<file path="src/rtl/vend_credit_fsm.sv">
`default_nettype none
// ============================================================================
//  Module      : vend_credit_fsm
//  Description : Coin accumulation and vend control for the vending machine.
//                Tracks credit against a fixed price. Issues the dispense
//                strobe and the change-return handshake. Drives the
//                credit-display register bank: a load with enable captures
//                data, and a load without enable blanks the display.
//  Revision    : 1.0  initial release
// ============================================================================
module vend_credit_fsm #(
    parameter int PRICE    = 15,
    parameter int CREDIT_W = 5
) (
    input  logic                Clk,
    input  logic                Clear_n,
    input  logic                coin5,
    input  logic                coin10,
    input  logic                cancel,
    input  logic                change_ack,
    output logic [CREDIT_W-1:0] credit,
    output logic                dispense,
    output logic [CREDIT_W-1:0] change,
    output logic                change_valid,
    output logic                reject,
    output logic [CREDIT_W-1:0] reg_data,
    output logic                reg_load,
    output logic                reg_en
);

    localparam logic [1:0] S_IDLE     = 2'd0;
    localparam logic [1:0] S_ACCUM    = 2'd1;
    localparam logic [1:0] S_DISPENSE = 2'd2;
    localparam logic [1:0] S_CHANGE   = 2'd3;

    localparam logic [CREDIT_W-1:0] PRICE_C = CREDIT_W'(PRICE);
    localparam logic [CREDIT_W-1:0] VAL5_C  = CREDIT_W'(5);
    localparam logic [CREDIT_W-1:0] VAL10_C = CREDIT_W'(10);

    logic [1:0]          state;
    logic [1:0]          state_nxt;

    logic [CREDIT_W-1:0] credit_nxt;
    logic [CREDIT_W-1:0] change_nxt;
    logic [CREDIT_W-1:0] reg_data_nxt;
    logic                dispense_nxt;
    logic                change_valid_nxt;
    logic                reject_nxt;
    logic                reg_load_nxt;
    logic                reg_en_nxt;

    // A coin counts only when exactly one coin line is high. Both lines high
    // is a refused coin, never a 15-unit deposit.
    logic                coin_valid;
    logic                coin_any;
    logic [CREDIT_W-1:0] coin_value;
    logic [CREDIT_W-1:0] credit_sum;
    logic [CREDIT_W-1:0] overpay;

    assign coin_valid = coin5 ^ coin10;
    assign coin_any   = coin5 | coin10;
    assign coin_value = coin5 ? VAL5_C : VAL10_C;
    assign credit_sum = credit + coin_value;
    assign overpay    = credit - PRICE_C;

    // State and registered outputs; reset clears everything without a blank strobe
    always_ff @(posedge Clk) begin
        if (!Clear_n) begin
            state        <= S_IDLE;
            credit       <= '0;
            change       <= '0;
            reg_data     <= '0;
            dispense     <= 1'b0;
            change_valid <= 1'b0;
            reject       <= 1'b0;
            reg_load     <= 1'b0;
            reg_en       <= 1'b0;
        end else begin
            state        <= state_nxt;
            credit       <= credit_nxt;
            change       <= change_nxt;
            reg_data     <= reg_data_nxt;
            dispense     <= dispense_nxt;
            change_valid <= change_valid_nxt;
            reject       <= reject_nxt;
            reg_load     <= reg_load_nxt;
            reg_en       <= reg_en_nxt;
        end
    end

    // Next-state selection; cancel takes priority over a coin in ACCUM
    always_comb begin
        state_nxt = state;
        case (state)
            S_IDLE: begin
                if (coin_valid) begin
                    state_nxt = (coin_value >= PRICE_C) ? S_DISPENSE : S_ACCUM;
                end
            end
            S_ACCUM: begin
                if (cancel) begin
                    state_nxt = S_CHANGE;
                end else if (coin_valid && (credit_sum >= PRICE_C)) begin
                    state_nxt = S_DISPENSE;
                end
            end
            S_DISPENSE: begin
                state_nxt = (credit > PRICE_C) ? S_CHANGE : S_IDLE;
            end
            S_CHANGE: begin
                if (change_ack) begin
                    state_nxt = S_IDLE;
                end
            end
            default: state_nxt = S_IDLE;
        endcase
    end

    // Next values of the registered outputs, derived from state and transition
    always_comb begin
        credit_nxt       = credit;
        change_nxt       = change;
        reg_data_nxt     = reg_data;
        reject_nxt       = 1'b0;
        reg_load_nxt     = 1'b0;
        reg_en_nxt       = 1'b0;
        dispense_nxt     = (state_nxt == S_DISPENSE);
        change_valid_nxt = (state_nxt == S_CHANGE);
        case (state)
            S_IDLE: begin
                if (coin_valid) begin
                    credit_nxt   = coin_value;
                    reg_data_nxt = coin_value;
                    reg_load_nxt = 1'b1;
                    reg_en_nxt   = 1'b1;
                end else if (coin_any) begin
                    reject_nxt = 1'b1;
                end
            end
            S_ACCUM: begin
                if (cancel) begin
                    // Refund the whole credit; any coin arriving alongside is refused
                    change_nxt = credit;
                    reject_nxt = coin_any;
                end else if (coin_valid) begin
                    credit_nxt   = credit_sum;
                    reg_data_nxt = credit_sum;
                    reg_load_nxt = 1'b1;
                    reg_en_nxt   = 1'b1;
                end else if (coin_any) begin
                    reject_nxt = 1'b1;
                end
            end
            S_DISPENSE: begin
                reject_nxt = coin_any;
                if (credit > PRICE_C) begin
                    change_nxt = overpay;
                end else begin
                    credit_nxt   = '0;
                    change_nxt   = '0;
                    reg_data_nxt = '0;
                    reg_load_nxt = 1'b1;
                end
            end
            S_CHANGE: begin
                reject_nxt = coin_any;
                if (change_ack) begin
                    credit_nxt   = '0;
                    change_nxt   = '0;
                    reg_data_nxt = '0;
                    reg_load_nxt = 1'b1;
                end
            end
            default: begin
                credit_nxt = '0;
                change_nxt = '0;
            end
        endcase
    end

endmodule
`default_nettype wire
</file>
<file path="config.mk">
export PLATFORM = asap7
export DESIGN_NAME = vend_credit_fsm
export DESIGN_NICKNAME = d
export VERILOG_FILES = /design/src/rtl/vend_credit_fsm.sv
export SDC_FILE = /design/constraint.sdc
export NUM_CORES = 1
export LEC_CHECK = 0
export BUFFER_PORTS_ARGS = -buffer_cell BUFx2_ASAP7_75t_R
export CAP_MARGIN = 20
export CELL_PAD_IN_SITES_DETAIL_PLACEMENT = 0
export CELL_PAD_IN_SITES_GLOBAL_PLACEMENT = 1
export CORE_ASPECT_RATIO = 0.7
export CORE_MARGIN = 1
export CORE_UTILIZATION = 39
export CORNER = WC
export CTS_CLUSTER_DIAMETER = 25
export CTS_CLUSTER_SIZE = 8
export DETAILED_ROUTE_END_ITERATION = 6
export PLACE_DENSITY_LB_ADDON = 0.2
export RECOVER_POWER = 100
export SYNTH_ARGS = -nofsm -noshare
export SYNTH_HDL_FRONTEND = slang
export SYNTH_SLANG_ARGS = --single-unit
</file>
<file path="constraint.sdc">
# times in ps, capacitances in fF
create_clock -name Clk -period 330 [get_ports Clk]
set_input_delay 66 -clock Clk [delete_from_list [all_inputs] [get_ports Clk]]
set_output_delay 66 -clock Clk [all_outputs]
set_load 2 [all_outputs]
</file>
==> results of run 1 <==
## what timing repair did
| item | 4_1_cts | 5_1_grt |
|---|---|---|
| gates cloned | 0 | 0 |
| endpoints found under the setup margin | 18 | 17 |
| pin swaps | 14 | 6 |
| hold buffers | 0 | 0 |
| hold endpoints to repair | 0 | 0 |
| setup buffers | 14 | 4 |
| gates resized for setup | 24 | 7 |
## final timing paths
check	slack, ps	end	cells past startpoint
setup / recovery	-9	credit[0]	4
hold reg to reg	86	change[0]	1
hold / removal	47	state[0]	3
setup reg to reg	-8	change[2]	5
## cells by family after synthesis
| family | synth area share (%) |
|---|---|
| AND/OR/NAND/NOR | 25.10 |
| buffers and inverters | 15.47 |
| adder cells (fa/ha/maj) | 0.7103 |
| flip-flops | 26.84 |
| XOR/XNOR | 2.605 |
| AO/OA/AOI/OAI | 29.28 |
## registers in the layout, indices dropped and copies added (netlist names)
| name | flops |
|---|---|
| change_valid | 1 |
| reg_data | 5 |
| state | 2 |
| reject | 1 |
| reg_en | 1 |
| dispense | 1 |
| change | 5 |
| reg_load | 1 |
## worst max-delay path: stages, from the launching register on
cell      delay (ps)
DFFHQNx1          95
BUFx3             42
INVx2             16
BUFx6f            27
BUFx6f            24
## per-stage QoR
step                      cell area, µm²  setup TNS (ps)
final                              24.90          -43.22
after global routing               24.90          -175.4
after CTS                          24.47          -38.43
after detailed placement           22.41          -46.60
after global placement             22.41          -34.05
after floorplan                    18.50          -73.06
## layer usage
| metal | GRT usage, % | routed length [µm] | up-vias | share of wire (%) |
|---|---|---|---|---|
| M1 | - | - | 630 | - |
| M2 | 16.96 | 184 | 837 | 43 |
| M3 | 13.08 | 192 | 78 | 45 |
| M4 | 2.681 | 31 | 19 | 7.3 |
| M5 | 1.942 | 14 | 0 | 3.3 |
| M6 | 0 | 0 | 0 | 0 |
| M7 | 0 | 0 | - | 0 |
## layout make-up
| cell class | count | area (µm²) |
|---|---|---|
| Sequential cell | 17 | 4.957 |
| Multi-Input combinational cell | 91 | 10.72 |
| Clock buffer | 4 | 0.2916 |
| Inverter | 20 | 1.108 |
| Tap cell | 42 | 1.225 |
| Fill cell | 260 | 21.33 |
| Timing Repair Buffer | 72 | 6.605 |
## synth_stat cells (all sizes together), types with 3 or more instances
library cell	instances
OA21	6
NOR3	3
DFFHQN	17
BUF	19
NOR2	6
AO221	3
AND3	7
NAND2	5
OR5	4
INV	20
AND2	10
OA211	5
AOI221	5
AOI211	4
AO21	9
OR4	4
OR3	4
## power groups by stage
| stage | Combinational (mW) | Sequential [mW] | Clock, mW |
|---|---|---|---|
| 3_5_place_dp | 0.0794 | 0.0646 | 0 |
| 3_3_place_gp | 0.0792 | 0.0646 | 0 |
| 6_report | 0.0989 | 0.0609 | 0.0257 |
| 4_1_cts | 0.0954 | 0.0609 | 0.0266 |
| 2_1_floorplan | 0.0617 | 0.0622 | 0 |
| 5_1_grt | 0.103 | 0.0614 | 0.0283 |
==> qor.yml, run 1 <==
rsz0062_at_grt: "true"
worstSetupEndpointType: "primary output"
skew_ps: 6.072
synth_top_cell_by_area: "DFFHQNx1"
num_rows: 21
synthArstFlopShare_pct: 0
synthTopCellsByArea: "DFFHQNx1 27%, AOI221x1 5.5%, AND2x2 4.7%, BUFx2 4.7%, INVx1 4.3%"
power_frac_clock_pct: 13.9
area_growth_pct: 34.81
startpoint: "reg_data[0]"
cap_violations: 0
syn_inst: 147
final-hold-violation-count: 0
worstPathMaxFanout: 4
postRouteAntennaNets: 0
routed_wl_um: 423
hp-class: "input pin to register"
grtUsageTotal_pct: 7.078
period_needed_ps: 338.7
fmax_mhz: 2952
powerDensity_nw_per_um2: 7450
viasPerCell: 6.358
r2r-start: "reg_data[1]"
dp.cells: 224
crit_required_ps: 264
setup_viol_count_final: 10
pwr-share-comb_pct: 53.3
ctsHtreeMaxLevel: 1
grt.overflow.total: 0
finish.net_count: 211
grt_start_max_net_pins: 16
path_class: "register to primary output"
dpl_worst_slack_ps: -15.97
io_pins: 26
synth_top_area_share_pct: 26.84
drt_iter0_markers: 52
post-route-period-util_pct: 102.6
sw_frac_of_total_pct: 35.57
timing.hold.ws_ps: 47.36
drt_first_pass_iters: 4
cts.clk_slew.worst_paths_ps: 51
vias: 1564
slew_headroom_pct: 69.80
p_sw_uw: 65.98
worst_pin_slew_ps: 96.65
postLayoutSetupSlackWorst_ps: -8.722
dp_hpwl_um: 303.4
violations: "setup timing"
final_cells: 246
cts_buffers: 3
startpoint_type: "register"
p_leak_nw: 342.1
grt_pass1_wl_um: 699
numPortBuffers: 25
n_antenna_cell: 0
synth.distinct_cells: 38
clock_latency_ps: 69
grt_pass1_vias: 1518
core_area_um2: 46.23
p_seq_share_pct: 32.8
layout_common_cells: "47 x BUFx2, 17 x DFFHQNx1, 16 x BUFx6f"
die_h_um: 7.758
cp.arrival_ps: 273
root_buffer: "BUFx2"
synth_ff_type: "DFFHQNx1"
fin_util_pct: 53.86
status: "finished, violations left"
die_w_um: 10.23
gp_congestion: 0.5309
wl_per_cell_um: 1.720
cts_tree: "built"
drive_gt1_share_pct: 56.86
avgSynthCellArea_um2: 0.1257
hp-start: "Clear_n"
drcViolationCount: 0
layout_commonest_cell: "BUFx2"
start_util_pct: 39.96
yosys_warnings: 1
vdd_ir_drop_max_uv: 2589
synth_area_um2: 18.47
slew_violations: 0
synth_fp_nets: 153
finalPower_uw: 185.5
max-clock-path-buffers: 2
synth_seq_area_share_pct: 26.84
p_int_uw: 119.2
clkSinkCount: 17
synth-seq-cells: 17
dieArea_um2: 79.33
Note: power is estimated with default switching activity, not from simulation.
==> run 2, diff against run 1 <==
--- a/config.mk
+++ b/config.mk
@@ -7,11 +7,11 @@
 export LEC_CHECK = 0
 export BUFFER_PORTS_ARGS = -buffer_cell BUFx2_ASAP7_75t_R
 export CAP_MARGIN = 20
-export CELL_PAD_IN_SITES_DETAIL_PLACEMENT = 0
-export CELL_PAD_IN_SITES_GLOBAL_PLACEMENT = 1
+export CELL_PAD_IN_SITES_DETAIL_PLACEMENT = 1
+export CELL_PAD_IN_SITES_GLOBAL_PLACEMENT = 2
 export CORE_ASPECT_RATIO = 0.7
 export CORE_MARGIN = 1
-export CORE_UTILIZATION = 39
+export CORE_UTILIZATION = 32
 export CORNER = WC
 export CTS_CLUSTER_DIAMETER = 25
 export CTS_CLUSTER_SIZE = 8
==> run 2 against run 1 <==
The flow still finishes with violations (setup timing). Clock power up 2%. Final cell count up 1.2%. Sequential share of layout area down 0.093 points. Sequential cell count is the same. Sequential power down 1%. Register-to-register slack better by 2 ps. Critical path type is now register to register. Largest cell class unchanged. Highest routed layer unchanged.
==> qor.yml, run 2 (synthesis results as in run 1) <==
powerDensity_nw_per_um2: 7489  # +0.53%
start_util_pct: 32.99  # -7.0 points
period_needed_ps: 336.2  # -2.512 ps
fmax_mhz: 2974  # +0.75%
n_antenna_cell: 0  # unchanged
worst_pin_slew_ps: 94.63  # -2.024 ps
rsz0062_at_grt: "true"
dp.cells: 228  # +1.8%
postLayoutSetupSlackWorst_ps: -6.210  # +2.512 ps
drcViolationCount: 0  # unchanged
status: "finished, violations left"
cts.clk_slew.worst_paths_ps: 53  # +2 ps
dp_hpwl_um: 363.7  # +20%
worstSetupEndpointType: "register"
clock_latency_ps: 69  # about the same
largest_registers: "change x5, reg_data x5, state x2"
slew_headroom_pct: 70.43  # +0.63 points
wl_m2_um: 207  # +13%
layout_common_cells: "39 x BUFx2, 21 x BUFx3, 17 x DFFHQNx1"
path_class: "register to register"
finish.net_count: 210  # -0.47%
grt_pass1_wl_um: 761  # +8.9%
cts_hold_buf: 0  # unchanged
dieArea_um2: 92.60  # +17%
io_pins: 26  # unchanged
numPortBuffers: 25  # unchanged
viasPerCell: 6.402  # +0.69%
area_growth_pct: 35.44
cap_violations: 0  # unchanged
root_buffer: "BUFx2"
setup_viol_count_final: 9  # -1
vdd_ir_drop_max_uv: 2087  # -19%
finalPower_uw: 187.4  # +1.0%
startpoint_type: "register"
ctsHtreeMaxLevel: 1  # unchanged
final-hold-violation-count: 0  # unchanged
max-clock-path-buffers: 2  # unchanged
grtUsageTotal_pct: 6.472  # -0.61 points
hp-class: "input pin to register"
routed_wl_um: 485  # +15%
fin_util_pct: 44.68  # -9.2 points
gp_congestion: 0.5327  # +0.34%
post-route-period-util_pct: 101.9  # -0.76 points
m3WireLength_um: 224  # +17%
grt_start_max_net_pins: 13  # -3
wl_per_cell_um: 1.948  # +13%
slew_violations: 0  # unchanged
drive_gt1_share_pct: 56.16  # -0.71 points
layout_commonest_cell: "BUFx2"
postRouteAntennaNets: 0  # unchanged
cts_tree: "built"
cp.arrival_ps: 386  # +113 ps
drt_first_pass_iters: 2  # -2
die_h_um: 8.357  # +7.7%
worstPathMaxFanout: 6  # +2
p_leak_nw: 344.9  # +0.83%
num_rows: 23  # +9.5%
core_area_um2: 56.00  # +21%
clkSinkCount: 17  # unchanged
violations: "setup timing"
cts_buffers: 3  # unchanged
drt_iter0_markers: 59  # +13%
final_cells: 249  # +1.2%
grt.overflow.total: 0  # unchanged
vias: 1594  # +1.9%
grt_pass1_vias: 1566  # +3.2%
skew_ps: 6.692  # +0.6200 ps
crit_required_ps: 380  # +116 ps
dr_wl_m4_um: 37  # +19%
die_w_um: 11.08  # +8.4%
run 2: cell types whose count changed in the layout (fill, tap and decap cells not counted), sizes merged:
cell	change
BUF	-1
run 2: worst max-delay path, cell delays in order (launching register included):
cell,delay (ps)
DFFHQNx1,91
BUFx3,36
BUFx6f,28
OA21x2,33
OAI22x1,25
BUFx3,35
OAI21x1,27
AO32x1,42
run 2: final timing paths:
| kind | from | end | slack (ps) | cells after the start |
|---|---|---|---|---|
| hold reg to reg | change[0] | change[0] | 87 | 1 |
| setup reg to reg | reg_data[1] | state[1] | -6 | 7 |
| setup / recovery | reg_data[1] | state[1] | -6 | 7 |
| hold / removal | Clear_n | state[0] | 42 | 3 |
run 2: layout make-up:
cell class                      count  area, µm²
Timing Repair Buffer               71      6.634
Tap cell                           46      1.341
Clock buffer                        4     0.2916
Multi-Input combinational cell     91      10.70
Fill cell                         389      30.98
Inverter                           20      1.094
Sequential cell                    17      4.957
run 2: through the flow:
stage	hold WS, ps	setup slack [ps]	TNS, ps	instance area [µm²]
floorplan	82.76	-24.23	-73.06	18.50
global placement	85.91	-9.525	-19.79	22.53
detailed placement	88.59	-15.12	-37.43	22.53
CTS	41.05	-6.026	-24.46	24.83
global route	40.52	-19.07	-190.9	25.02
finish	41.79	-6.210	-30.41	25.02
run 2: report_power, final:
part / total, mW / switching, mW / internal [mW]
Sequential: 0.0603 / 0.00331 / 0.0570
Clock: 0.0261 / 0.0165 / 0.00962
Combinational: 0.101 / 0.0474 / 0.0533
run 2: timing repair:
action                                  CTS  global route
endpoints found under the setup margin   15            18
pin swaps                                 6             4
gates resized for setup                  29             6
cloned                                    0             0
hold endpoints to repair                  0             0
setup buffers                            16             2
run 2: per-layer routing:
layer | up-vias | GRT usage (%) | share of wire [%]
M1 | 628 | - | -
M2 | 874 | 15.10 | 43
M3 | 71 | 12.46 | 46
M4 | 21 | 2.562 | 7.6
M5 | 0 | 1.274 | 2.9
M6 | 0 | 0 | 0
M7 | - | 0 | 0
==> run 3, diff against run 2 <==
--- a/config.mk
+++ b/config.mk
@@ -11,7 +11,7 @@
 export CELL_PAD_IN_SITES_GLOBAL_PLACEMENT = 2
 export CORE_ASPECT_RATIO = 0.7
 export CORE_MARGIN = 1
-export CORE_UTILIZATION = 32
+export CORE_UTILIZATION = 36
 export CORNER = WC
 export CTS_CLUSTER_DIAMETER = 25
 export CTS_CLUSTER_SIZE = 8
==> constraint.sdc (replaced) <==
# times in ps, capacitances in fF
create_clock -name Clk -period 350 [get_ports Clk]
set_input_delay 70 -clock Clk [delete_from_list [all_inputs] [get_ports Clk]]
set_output_delay 70 -clock Clk [all_outputs]
set_load 2 [all_outputs]
==> run 3 against run 2 <==
Power fell by 14%. Register-to-register slack improved by 12 ps. Sequential share of layout area rose by 1.8 points. Combinational power fell by 22%. The run now ends clean. Maximum frequency fell by 2.3%. Die area fell by 8.8%. Global-route usage barely moved. Clock power fell by 7%.
==> qor.yml, run 3 (synthesis results as in run 1) <==
cts_buffers: 3  # unchanged
final-hold-violation-count: 0  # unchanged
clock_latency_ps: 68  # about the same
routed_wl_um: 453  # -6.6%
fillCellCount: 353  # -9.3%
die_w_um: 10.56  # -4.7%
timing.hold.ws_ps: 52.27  # +10.48 ps
ctsHtreeMaxLevel: 1  # unchanged
start_util_pct: 38.19  # +5.2 points
grt.overflow.total: 0  # unchanged
clkSinkCount: 17  # unchanged
period_needed_ps: 344.2  # +7.992 ps
vias: 1576  # -1.1%
cts_tree: "built"
vdd_ir_drop_max_uv: 2068  # -0.89%
num_rows: 21  # -8.7%
powerDensity_nw_per_um2: 7031  # -6.1%
post-route-period-util_pct: 98.34  # -3.5 points
worstPathMaxFanout: 12  # +6
skew_ps: 5.093  # -1.599 ps
n_antenna_cell: 0  # unchanged
cts.clk_slew.worst_paths_ps: 50  # -3 ps
slew_headroom_pct: 71.27  # +0.84 points
worstSetupEndpointType: "register"
grtUsageTotal_pct: 6.498  # +0.025 points
hp-class: "input pin to register"
slew_violations: 0  # unchanged
path_cells: "BUFx3 -> OR5x1 -> OA211x2 -> AOI221x1"
grt_start_max_net_pins: 13  # unchanged
largest_registers: "change x5, reg_data x5, state x2"
drt_first_pass_iters: 3  # +1
viasPerCell: 6.706  # +4.8%
cpMaxStageDelayCell: "DFFHQNx1"
setup_viol_count_final: 0  # -9
drcViolationCount: 0  # unchanged
grt_pass1_vias: 1467  # -6.3%
dpl-instance-area_um2: 21.45  # -4.8%
fmax_mhz: 2905  # -2.3%
cp.arrival_ps: 391  # +5 ps
io_pins: 26  # unchanged
wl_per_cell_um: 1.928  # -1.0%
numPortBuffers: 25  # unchanged
critical-path-max-stage-delay_ps: 120  # +29 ps
dp_hpwl_um: 343.5  # -5.6%
layout_common_cells: "56 x BUFx2, 17 x DFFHQNx1, 16 x INVx1"
design_area_um2: 22.92  # -8.4%
grt_pass1_wl_um: 710  # -6.7%
layout_commonest_cell: "BUFx2"
max-clock-path-buffers: 2  # unchanged
die_h_um: 7.993  # -4.4%
crit_required_ps: 397  # +17 ps
postRouteAntennaNets: 0  # unchanged
root_buffer: "BUFx2"
startpoint_type: "register"
finish.net_count: 200  # -4.8%
dieArea_um2: 84.41  # -8.8%
area_growth_pct: 24.07
drt_iter0_markers: 34  # -42%
cap_violations: 0  # unchanged
worst_pin_slew_ps: 91.93  # -2.702 ps
gp_congestion: 0.5202  # -2.3%
core_area_um2: 48.38  # -14%
drive_gt1_share_pct: 53.37  # -2.8 points
path_class: "register to register"
p_leak_nw: 282.4  # -18%
cts_hold_buf: 0  # unchanged
finalPower_uw: 161.1  # -14%
status: "finished clean"
-- run 3: cell types whose count changed in the layout (fill, tap and decap cells not counted), sizes merged --
cell	change
BUF	-10
-- run 3: per-layer routing --
| metal | up-vias | routed length [µm] | GRT usage, % |
|---|---|---|---|
| M2 | 851 | 199 | 16.45 |
| M4 | 24 | 36 | 2.296 |
| M1 | 608 | - | - |
| M6 | 0 | 0 | 0 |
| M7 | - | 0 | 0 |
| M5 | 0 | 14 | 1.333 |
| M3 | 93 | 202 | 11.75 |
-- run 3: critical path, delay by kind of cell, from the launching register on --
kind | cells | cell delay (ps)
AO/OA/AOI/OAI | 2 | 76
AND/OR/NAND/NOR | 1 | 64
flip-flops | 1 | 120
buffers and inverters | 1 | 62
-- run 3: cell type report --
type	count	area, µm²	share of cell area, %
multi-input combinational	91	10.67	46.56
sequential	17	4.957	21.63
timing repair buffer	61	4.753	20.74
tap	42	1.225	5.344
inverter	20	1.021	4.453
clock buffer	4	0.2916	1.272
-- run 3: path summary, 6_finish.rpt --
kind / startpoint / endpoint / slack, ps / cells past startpoint
setup reg to reg: state[1] / change[2] / 6 / 4
hold / removal: Clear_n / reject / 52 / 2
setup / recovery: state[1] / change[2] / 6 / 4
hold reg to reg: change[0] / change[0] / 86 / 1
-- run 3: timing repair --
action                     CTS  global route
setup buffers                5             9
cloned                       0             0
resized for setup            4             6
pin swaps                    0             1
setup endpoints to repair    9            14
-- run 3: per-stage QoR --
step	setup WS [ps]	std cells	TNS (ps)	util [%]
after floorplan	-7.110	147	-9.111	-
after global placement	2.874	218	0	44.33
after detailed placement	-0.2245	218	-0.2245	44.33
after CTS	2.129	227	0	45.81
after global routing	-1.790	235	-2.868	47.38
final	5.798	235	0	47.38
-- run 3: where the power goes --
part	leakage, nW	switching (mW)	internal (mW)
logic	232	0.0404	0.0385
clock network	3.77	0.0154	0.00907
registers	46.5	0.00380	0.0537
